File: src/rtl/fm_audio_interp.sv
// Audio-rate to clock-rate linear interpolator for the FM modulator's audio input.
// Samples arrive through a small FIFO; each segment spans 2^LOG2_RATIO clocks.
module fm_audio_interp #(
  parameter int LOG2_RATIO = 6,
  parameter int FIFO_DEPTH = 4
) (
  input  logic                          clk,
  input  logic                          rst_n,
  input  logic [15:0]                   s_data,
  input  logic                          s_valid,
  output logic                          s_ready,
  input  logic                          clr_underrun,
  output logic [15:0]                   audio,
  output logic                          underrun,
  output logic [$clog2(FIFO_DEPTH):0]   fifo_level
);

  localparam int L    = LOG2_RATIO;
  localparam int AW   = $clog2(FIFO_DEPTH);
  localparam int ACCW = 16 + L;

  typedef enum logic [1:0] {IDLE, RUN, STARVE} state_t;

  logic [15:0]             mem [FIFO_DEPTH];
  logic [AW-1:0]           wr_ptr, rd_ptr;
  logic [AW:0]             count;
  logic                    full, empty, push, pop;
  logic [15:0]             head;

  state_t                  state, state_n;
  logic [15:0]             nxt;
  logic signed [16:0]      delta;
  logic signed [ACCW-1:0]  acc;
  logic [L-1:0]            phase;
  logic                    set_ur;

  assign full       = (count == (AW+1)'(FIFO_DEPTH));
  assign empty      = (count == '0);
  assign push       = s_valid && !full;
  assign head       = mem[rd_ptr];
  assign s_ready    = !full;
  assign fifo_level = count;
  assign audio      = acc[ACCW-1:L];

  always_ff @(posedge clk) begin
    if (push) mem[wr_ptr] <= s_data;
  end

  always_ff @(posedge clk or negedge rst_n) begin
    if (!rst_n) begin
      wr_ptr <= '0;
      rd_ptr <= '0;
      count  <= '0;
    end else begin
      if (push) wr_ptr <= wr_ptr + AW'(1);
      if (pop)  rd_ptr <= rd_ptr + AW'(1);
      case ({push, pop})
        2'b10:   count <= count + (AW+1)'(1);
        2'b01:   count <= count - (AW+1)'(1);
        default: count <= count;
      endcase
    end
  end

  always_comb begin
    state_n = state;
    pop     = 1'b0;
    set_ur  = 1'b0;
    case (state)
      IDLE, STARVE: begin
        if (!empty) begin
          pop     = 1'b1;
          state_n = RUN;
        end
      end
      RUN: begin
        if (&phase) begin
          if (!empty) begin
            pop = 1'b1;
          end else begin
            state_n = STARVE;
            set_ur  = 1'b1;
          end
        end
      end
      default: state_n = IDLE;
    endcase
  end

  always_ff @(posedge clk or negedge rst_n) begin
    if (!rst_n) begin
      state    <= IDLE;
      nxt      <= '0;
      delta    <= '0;
      acc      <= '0;
      phase    <= '0;
      underrun <= 1'b0;
    end else begin
      state <= state_n;
      // acc lands exactly on nxt*R at the last phase, so the new delta is taken from nxt
      if (pop) begin
        nxt   <= head;
        delta <= $signed({head[15], head}) - $signed({nxt[15], nxt});
      end
      if (state == RUN) begin
        acc   <= acc + ACCW'(delta);
        phase <= phase + L'(1);
      end else if (pop) begin
        phase <= '0;
      end
      if (set_ur)            underrun <= 1'b1;
      else if (clr_underrun) underrun <= 1'b0;
    end
  end

endmodule

File: config.mk
export PLATFORM = asap7
export DESIGN_NAME = fm_audio_interp
export DESIGN_NICKNAME = d
export VERILOG_FILES = /design/src/rtl/fm_audio_interp.sv
export SDC_FILE = /design/constraint.sdc
export NUM_CORES = 1
export LEC_CHECK = 0
export ABC_CLOCK_PERIOD_IN_PS = 1370
export BUFFER_PORTS_ARGS = -buffer_cell BUFx2_ASAP7_75t_R
export CAP_MARGIN = 15
export CORE_UTILIZATION = 60
export CORNER = TC
export CTS_BUF_LIST = BUFx4_ASAP7_75t_R
export DETAILED_ROUTE_END_ITERATION = 8
export MAX_ROUTING_LAYER = M5
export PLACE_DENSITY = 0.77
export SKIP_LAST_GASP = 1
export SYNTH_ARGS = -nofsm -noshare
export SYNTH_HDL_FRONTEND = slang
export SYNTH_SLANG_ARGS = --single-unit
File: constraint.sdc
# times in ps, capacitances in fF
create_clock -name clk -period 1370 [get_ports clk]
set_clock_uncertainty 10 [all_clocks]
set_input_delay 68.5 -clock clk [delete_from_list [all_inputs] [get_ports clk]]
set_output_delay 68.5 -clock clk [all_outputs]
set_load 2 [all_outputs]
==> results of run 1 <==
[sequential cells by signal, indices dropped and copies added, names as in the netlist]
signal,flops
phase,6
nxt,16
wr_ptr,2
underrun,1
mem,64
rd_ptr,2
delta,17
state,2
acc,22
fifo_level,3
[logic make-up after synthesis]
group / Yosys count
adders and majority gates: 22
AOI/OAI and AO/OA: 225
xor gates and xnor gates: 75
buffers and inverters: 125
DFF: 135
and+or+nand+nor: 269
other: 1
[per-stage QoR]
stage | power (mW) | area (µm²) | cells
floorplan | 0.323 | 119 | 922
global placement | 0.336 | 121 | 1015
detailed placement | 0.338 | 121 | 1015
CTS | 0.410 | 125 | 1049
global route | 0.424 | 125 | 1053
finish | 0.408 | 125 | 1053
[power by group]
part	total, mW	internal [mW]	switching (mW)
sequential	0.185	0.161	0.0245
combinational	0.148	0.0795	0.0689
clock	0.0745	0.0274	0.0471
[final timing paths]
kind	from	endpoint	slack, ps	cells after the start
min	s_data[11]	mem[2][11]$_DFFE_PP_	5	2
min in group asynchronous	rst_n	acc[10]$_DFFE_PN0P_	26	2
min reg2reg	underrun$_DFFE_PN0P_	underrun$_DFFE_PN0P_	46	1
max in group asynchronous	rst_n	nxt[3]$_DFFE_PN0P_	1260	2
max reg2reg	rd_ptr[0]$_DFFE_PN0P_	delta[16]$_DFFE_PN0P_	739	12
max	rd_ptr[0]$_DFFE_PN0P_	delta[16]$_DFFE_PN0P_	739	12
[layer usage]
layer,GRT usage,wire length [µm]
M2,0.216,730
M5,0.0211,30
M6,-,0
M3,0.186,876
M7,-,0
M4,0.0228,127
[placed cells by master, fill, tap and decap left out, drive strengths merged, types with 39 or more instances in the layout]
cell / instances
AND2: 39
NAND2: 56
BUF: 68
TIEHI: 71
DFFASRHQN: 71
XNOR2: 45
AO21: 116
NOR2: 82
INV: 85
DFFHQN: 64
[cell usage after synthesis]
cell type	instances
OA31x2	2
OA211x2	32
AO31x2	3
AO32x1	3
DFFHQNx1	64
AO221x1	1
OAI22x1	1
AOI21x1	8
OAI21x1	13
XOR2x2	30
NAND3x1	4
OR3x1	23
FAx1	4
BUFx6f	1
OR2x2	23
AO211x2	3
NOR2x1	82
TIEHIx1	1
MAJx2	18
AND5x1	2
DFFASRHQNx1	71
OR5x1	4
OA21x2	37
AND3x1	25
INVx2	1
OA22x2	2
OR4x1	11
AOI211x1	2
INVx1	70
BUFx2	53
AND2x2	39
NAND2x1	56
XNOR2x2	45
AO21x1	116
AOI221x1	2
[layout make-up]
class                   instances  area [µm²]  area share
clock buffers                  17        1.74      0.0139
clock inverters                15        1.50      0.0120
inverters                      71        3.12      0.0250
multi-input cells             591        63.0       0.505
flip-flops and latches        135        45.6       0.365
well taps                     102        2.97      0.0238
tie cells                      71        3.11      0.0249
repair buffers                 51        3.79      0.0304
==> flow_summary.ini, run 1 <==
[run_status]
status = completed

[clocking]
clock-root-buffer = BUFx4
cts_num_sinks = 135
post_cts.repair.setup_buffers = 0
cts_tree = done
cts_made_buffers = 17
htree_levels = 4
cts_resized = 0
clk_pin_slew_ps = 26
clockBufferDepth = 2
clock_latency_ps = 76
cts_hold_buf = 2

[global_route]
grt_util_all_layers = 0.119
grt_pass1_wl_mm = 3.01
overflow = 0
grt_start_max_net_pins = 72
grt_pass1_vias = 6562

[sta]
rsz0062_at_grt = false
fin_crit_sh = 0.461
relSlewSlack = 0.260
worstMarginPinSlew_ps = 237
maxSlewViolCount = 0
layout_setup_ws_ps = 739
clock.fmax_mhz = 1580
finalSetupTns_ps = 0
whs_ps = 5.17
finalHoldViolCount = 0
setup_viol = 0
period_needed_ps = 631

[worst_setup_path]
timing.critical_path.mode_cell = OA211x2
cp-start-kind = register
crit_slowest_cell = DFFASRHQNx1
cp_max_fo = 20
worstPathArrival_ps = 678
max_stage_delay_ps = 122
cp_data_required_time_ps = 1417
crit_buf_inv = 1
crit_chain = INVx1 > OA211x2 > OR5x1 > AO32x1 > AO31x2 > AO21x1 > OA211x2 > OR4x1 > NAND3x1 > FAx1 > NAND2x1 > OA21x2
endpoint_kind = register
cp_top_family = compound AO/OA/AOI/OAI gates
critPathKind = register to register

[drt]
wl_per_cell_um = 1.68
vias = 7155
drt_iter0_drc = 193
drt_wl_total_mm = 1.77
drc = 0
drtAntennaViolNets = 0
viasPerCell = 6.79
dr.pass1.iters = 4

[floorplan]
die_w_um = 15.9
start_util = 0.608
die_h_um = 15.9
rows = 51
die-area_um2 = 252
core_um2 = 190
pin_count = 41

[pwr]
ir_drop_v = 0.00101
p_per_area_mw_per_mm2 = 3270
leakage_nw = 109

[yosys]
synth_fa_ha_area_frac = 0.0275
synth_comb_area_leader = simple AND/OR/NAND/NOR gates
synth_cells = 852
ys_warn_count = 1
yosys-top-cells-area = DFFASRHQNx1 23%, DFFHQNx1 16%, AO21x1 8.8%
netlist_area_um2 = 116
ys_types = 35
synth.ff_latch_count = 135
synth-simple-area-share = 0.209
synth_compound_area_frac = 0.204
synth-seq-area-share = 0.394
post-synth-top-area-fraction = 0.233
yosys.area.top_type = DFFASRHQNx1
avgSynthCellArea_um2 = 0.136
synthXorXnorAreaFrac = 0.104

[place]
dp_slack_ps = 748
portBuffers = 40
dp_hpwl_mm = 1.24
gp_congestion = 0.601

[hold_path]
holdCritPathClass = input port to register

[cells_and_area]
fillCellCount = 1052
layout-drive-gt1-share = 0.334
diodes = 0
nets = 962
areaGrowthSynthToFinish_pct = 7.82
utilization = 0.656

[job]
cap_violations = 0
Power figures use the tool's default switching activity.
==> run 2, diff against run 1 <==
--- a/config.mk
+++ b/config.mk
@@ -5,10 +5,10 @@
 export SDC_FILE = /design/constraint.sdc
 export NUM_CORES = 1
 export LEC_CHECK = 0
-export ABC_CLOCK_PERIOD_IN_PS = 1370
+export ABC_CLOCK_PERIOD_IN_PS = 580
 export BUFFER_PORTS_ARGS = -buffer_cell BUFx2_ASAP7_75t_R
 export CAP_MARGIN = 15
-export CORE_UTILIZATION = 60
+export CORE_UTILIZATION = 57
 export CORNER = TC
 export CTS_BUF_LIST = BUFx4_ASAP7_75t_R
 export DETAILED_ROUTE_END_ITERATION = 8
==> constraint.sdc (replaced) <==
# times in ps, capacitances in fF
create_clock -name clk -period 580 [get_ports clk]
set_clock_uncertainty 10 [all_clocks]
set_input_delay 29 -clock clk [delete_from_list [all_inputs] [get_ports clk]]
set_output_delay 29 -clock clk [all_outputs]
set_load 2 [all_outputs]
==> flow_summary.ini, run 2 (same netlist as run 1, synthesis figures left out) <==
[floorplan]
pin_count = 41
start_util = 0.581
core_um2 = 199
die_w_um = 16.3
die-area_um2 = 264
rows = 52
die_h_um = 16.3

[run_status]
status = completed

[pwr]
p_seq_frac = 0.441
p_int_uw = 653
p_sw_frac = 0.345
ir_drop_v = 0.00233
p_sw_uw = 344
p_per_area_mw_per_mm2 = 7660
combPwrFrac = 0.379
power_frac_clock = 0.179
leakage_nw = 114

[sta]
finalHoldViolCount = 0
fin_crit_sh = 0.903
clock.fmax_mhz = 1910
setup_viol = 0
worstMarginPinSlew_ps = 182
relSlewSlack = 0.431
maxSlewViolCount = 0
period_needed_ps = 524
rsz0062_at_grt = false
whs_ps = 7.51
finalSetupTns_ps = 0

[cells_and_area]
fillCellCount = 1066
layout-drive-gt1-share = 0.379
largestRegisters = mem (64), acc (22), delta (17)
design_area_um2 = 130
top_register = mem
largest_reg_flops = 64
mostFrequentLayoutCells = 116 x AO21x1, 113 x BUFx2, 82 x NOR2x1
diodes = 0
nets = 1031
final_common_cell = AO21x1
areaGrowthSynthToFinish_pct = 12.4

[clocking]
clock_latency_ps = 76
clockBufferDepth = 2
cts_resized = 0
clock-root-buffer = BUFx4
cts_num_sinks = 135
clk_pin_slew_ps = 24
post_cts.repair.setup_buffers = 0
cts_made_buffers = 17
cts_tree = done
cts_hold_buf = 73
htree_levels = 4

[place]
dp_hpwl_mm = 1.27
gp_congestion = 0.594
placed_cell_area_um2 = 121
portBuffers = 40

[drt]
drt_iter0_drc = 236
wl_per_cell_um = 1.68
wl_m3_um = 977
highest_layer = M5
dr.pass1.iters = 4
viasPerCell = 6.68
drtAntennaViolNets = 0
vias = 7508
m2_length_um = 761
wl_m4_um = 112
drc = 0
drt_wl_total_mm = 1.89

[global_route]
grt_pass1_vias = 6979
grt_pass1_wl_mm = 3.12
overflow = 0
grt_start_max_net_pins = 59
grt_util_all_layers = 0.115

[worst_setup_path]
cp-start-kind = register
setup.worst_path.start = rd_ptr[1]$_DFFE_PN0P_
worstPathArrival_ps = 571
critPathKind = register to register
cp_max_fo = 58
regToRegStartpoint = rd_ptr[1]$_DFFE_PN0P_
endpoint_kind = register
cp_data_required_time_ps = 627

[hold_path]
holdCritPathClass = input port to async pin

[job]
cap_violations = 0
-- run 2: power groups by stage --
stage	Clock (mW)	Sequential, mW	Combinational (mW)
after global placement	0	0.449	0.346
final	0.179	0.440	0.378
after CTS	0.181	0.440	0.376
after detailed placement	0	0.449	0.349
after floorplan	0	0.443	0.321
after global routing	0.189	0.444	0.398
-- run 2: path summary, 6_finish.rpt --
kind / to / slack (ps) / depth (start not counted)
setup / recovery: delta[16]$_DFFE_PN0P_ / 56 / 13
min in group clk: fifo_level[2]$_DFFE_PN0P_ / 12 / 4
setup reg to reg: delta[16]$_DFFE_PN0P_ / 56 / 13
max in group asynchronous: delta[9]$_DFFE_PN0P_ / 488 / 4
hold reg to reg: nxt[7]$_DFFE_PN0P_ / 58 / 1
hold / removal: acc[4]$_DFFE_PN0P_ / 8 / 4
-- run 2: final cells by class --
class / count / area (µm²) / area share
clock buffers: 17 / 1.74 / 0.0133
well taps: 104 / 3.03 / 0.0233
multi-input cells: 591 / 63.0 / 0.484
tie cells: 71 / 3.11 / 0.0239
inverters: 71 / 3.12 / 0.0240
repair buffers: 120 / 8.97 / 0.0689
flip-flops and latches: 135 / 45.6 / 0.350
clock inverters: 15 / 1.52 / 0.0117
-- run 2: critical path, cell delays in order, from the launching register on --
cell	delay, ps
DFFASRHQNx1	62
BUFx6f	36
INVx2	56
AO211x2	46
NAND2x1	19
MAJx2	33
AO31x2	25
AO21x1	25
OA211x2	43
OR4x1	42
NAND3x1	21
FAx1	23
NAND2x1	19
OA21x2	24
-- run 2: metal layers --
layer  vias to the layer above  global-route usage
M4                          34              0.0211
M5                           0              0.0204
M2                        4159               0.204
M6                           0                   -
M7                           -                   -
M3                         251               0.185
M1                        3064                   -
-- run 2: per-stage QoR --
step	utilization	instances	worst slack [ps]	total power [mW]
after floorplan	-	922	109	0.763
after global placement	0.609	1019	72.2	0.795
after detailed placement	0.609	1019	70.6	0.798
after CTS	0.652	1124	65.9	0.996
after global routing	0.652	1124	45.2	1.03
final	0.652	1124	56.4	0.997
==> run 3, diff against run 2 <==
--- a/config.mk
+++ b/config.mk
@@ -5,15 +5,16 @@
 export SDC_FILE = /design/constraint.sdc
 export NUM_CORES = 1
 export LEC_CHECK = 0
-export ABC_CLOCK_PERIOD_IN_PS = 580
+export ABC_CLOCK_PERIOD_IN_PS = 485
 export BUFFER_PORTS_ARGS = -buffer_cell BUFx2_ASAP7_75t_R
 export CAP_MARGIN = 15
-export CORE_UTILIZATION = 57
+export CORE_UTILIZATION = 60
 export CORNER = TC
 export CTS_BUF_LIST = BUFx4_ASAP7_75t_R
 export DETAILED_ROUTE_END_ITERATION = 8
 export MAX_ROUTING_LAYER = M5
 export PLACE_DENSITY = 0.77
+export RECOVER_POWER = 25
 export SKIP_LAST_GASP = 1
 export SYNTH_ARGS = -nofsm -noshare
 export SYNTH_HDL_FRONTEND = slang
==> constraint.sdc (replaced) <==
# times in ps, capacitances in fF
create_clock -name clk -period 485 [get_ports clk]
set_clock_uncertainty 10 [all_clocks]
set_input_delay 24.25 -clock clk [delete_from_list [all_inputs] [get_ports clk]]
set_output_delay 24.25 -clock clk [all_outputs]
set_load 2 [all_outputs]
==> flow_summary.ini, run 3 (same netlist as run 1, synthesis figures left out) <==
[floorplan]
rows = 51
start_util = 0.608
die_w_um = 15.9
die_h_um = 15.9
core_um2 = 190
pin_count = 41
die-area_um2 = 252

[drt]
viasPerCell = 6.77
wl_per_cell_um = 1.70
drtAntennaViolNets = 0
drt_wl_total_mm = 1.96
wl_m4_um = 124
drc = 0
m2_length_um = 783
vias = 7815
dr.pass1.iters = 4
wl_m3_mm = 1.02
drt_iter0_drc = 136

[pwr]
p_total_mw = 1.22
leakage_nw = 122
p_per_area_mw_per_mm2 = 9110
ir_drop_v = 0.00275

[sta]
clock.fmax_mhz = 2050
relSlewSlack = 0.415
finalHoldViolCount = 0
fin_crit_sh = 1.01
whs_ps = 4.64
period_needed_ps = 489
layout_setup_ws_ps = -3.53
setup_viol = 2
worstMarginPinSlew_ps = 187
rsz0062_at_grt = true
maxSlewViolCount = 0

[cells_and_area]
diodes = 0
areaGrowthSynthToFinish_pct = 15.3
layout-drive-gt1-share = 0.400
largestRegisters = mem (64), acc (22), delta (17)
mostFrequentLayoutCells = 114 x AO21x1, 114 x BUFx2, 82 x NOR2x1
top_register = mem
design_area_um2 = 133
largest_reg_flops = 64
nets = 1063

[worst_setup_path]
r2r_cells = 14
critPathKind = register to register
max_stage_delay_ps = 63
crit_chain = BUFx3 > BUFx6f > NAND2x1 > OA211x2 > OR5x1 > AO32x1 > AO31x2 > AO21x1 > OA211x2 > OR4x1 > NAND3x1 > FAx1 > NAND2x1 > OA21x2
cp-start-kind = register
timing.rr.end = delta[16]$_DFFE_PN0P_
endpoint_kind = register
regToRegStartpoint = rd_ptr[1]$_DFFE_PN0P_
setup.worst_path.start = rd_ptr[1]$_DFFE_PN0P_
crit_slowest_cell = DFFASRHQNx1
cp_max_fo = 5
cp_data_required_time_ps = 532
worstSetupEndpoint = delta[16]$_DFFE_PN0P_
r2r_slack_ps = -4
worstPathArrival_ps = 535

[place]
portBuffers = 40
gp_congestion = 0.618
dp_hpwl_mm = 1.33
placed_cell_area_um2 = 123

[clocking]
cts_tree = done
cts_num_sinks = 135
clk_pin_slew_ps = 26
cts_made_buffers = 17
clock-root-buffer = BUFx4
htree_levels = 4
clock_latency_ps = 78
clockBufferDepth = 2

[job]
cap_violations = 0

[global_route]
grt_util_all_layers = 0.127
grt_start_max_net_pins = 39
grt_pass1_vias = 7171
overflow = 0
grt_pass1_wl_mm = 3.24

[hold_path]
holdCritPathClass = input port to async pin

[run_status]
status = finished with violations
violations = setup timing
run 3: critical path: cells and delay by family, from the launching register on:
kind	cells	cell delay [ps]
fa+ha+maj	1	22
compound gates	6	187
simple gates	5	134
flops	1	63
buf+inv	2	48
run 3: power breakdown:
part / switching [mW] / internal [mW]
registers: 0.0716 / 0.454
clock network: 0.146 / 0.0813
logic: 0.208 / 0.255
run 3: per-layer routing:
metal / global-route usage / up-vias / part of all wire
M7: - / - / 0
M6: - / 0 / 0
M5: 0.0235 / 0 / 0.016
M4: 0.0195 / 30 / 0.063
M3: 0.206 / 295 / 0.52
M2: 0.227 / 4362 / 0.40
M1: - / 3128 / -
run 3: final cells by class:
cell class / instances / area (µm²)
clock buffer: 17 / 1.74
fill: 1010 / 56.9
tap: 102 / 2.97
clock inverter: 15 / 1.94
inverter: 71 / 3.13
tie: 71 / 3.11
timing repair buffer: 152 / 12.0
multi-input combinational: 591 / 63.0
sequential: 135 / 45.6
run 3: how the worst min path moves through the flow:
stage	startpoint	cells after the start	slack, ps	end
6_report	rst_n	4	5	acc[11]$_DFFE_PN0P_
5_1_grt	clr_underrun	6	0.7	underrun$_DFFE_PN0P_
4_1_cts	rst_n	4	2	delta[11]$_DFFE_PN0P_
3_5_place_dp	clr_underrun	2	26	underrun$_DFFE_PN0P_
3_3_place_gp	clr_underrun	2	26	underrun$_DFFE_PN0P_
2_1_floorplan	rst_n	0	-7	acc[0]$_DFFE_PN0P_
run 3: metrics by stage:
stage	instances	setup WS [ps]	setup TNS (ps)	util
6_report	1154	-3.53	-5.67	0.701
2_1_floorplan	922	13.8	0	-
3_3_place_gp	1035	6.73	0	0.646
3_5_place_dp	1035	3.32	0	0.646
4_1_cts	1147	-0.852	-0.852	0.698
5_1_grt	1154	-13.8	-34.0	0.701
run 3: repair_timing:
| action | in CTS | in global routing |
|---|---|---|
| hold buffers | 73 | 0 |
| hold endpoints to repair | 102 | 0 |
| setup buffers | 4 | 7 |
| gates cloned | 3 | 0 |
| endpoints found under the setup margin | 3 | 7 |
| resized for setup | 3 | 3 |
| pin swaps | 1 | 14 |
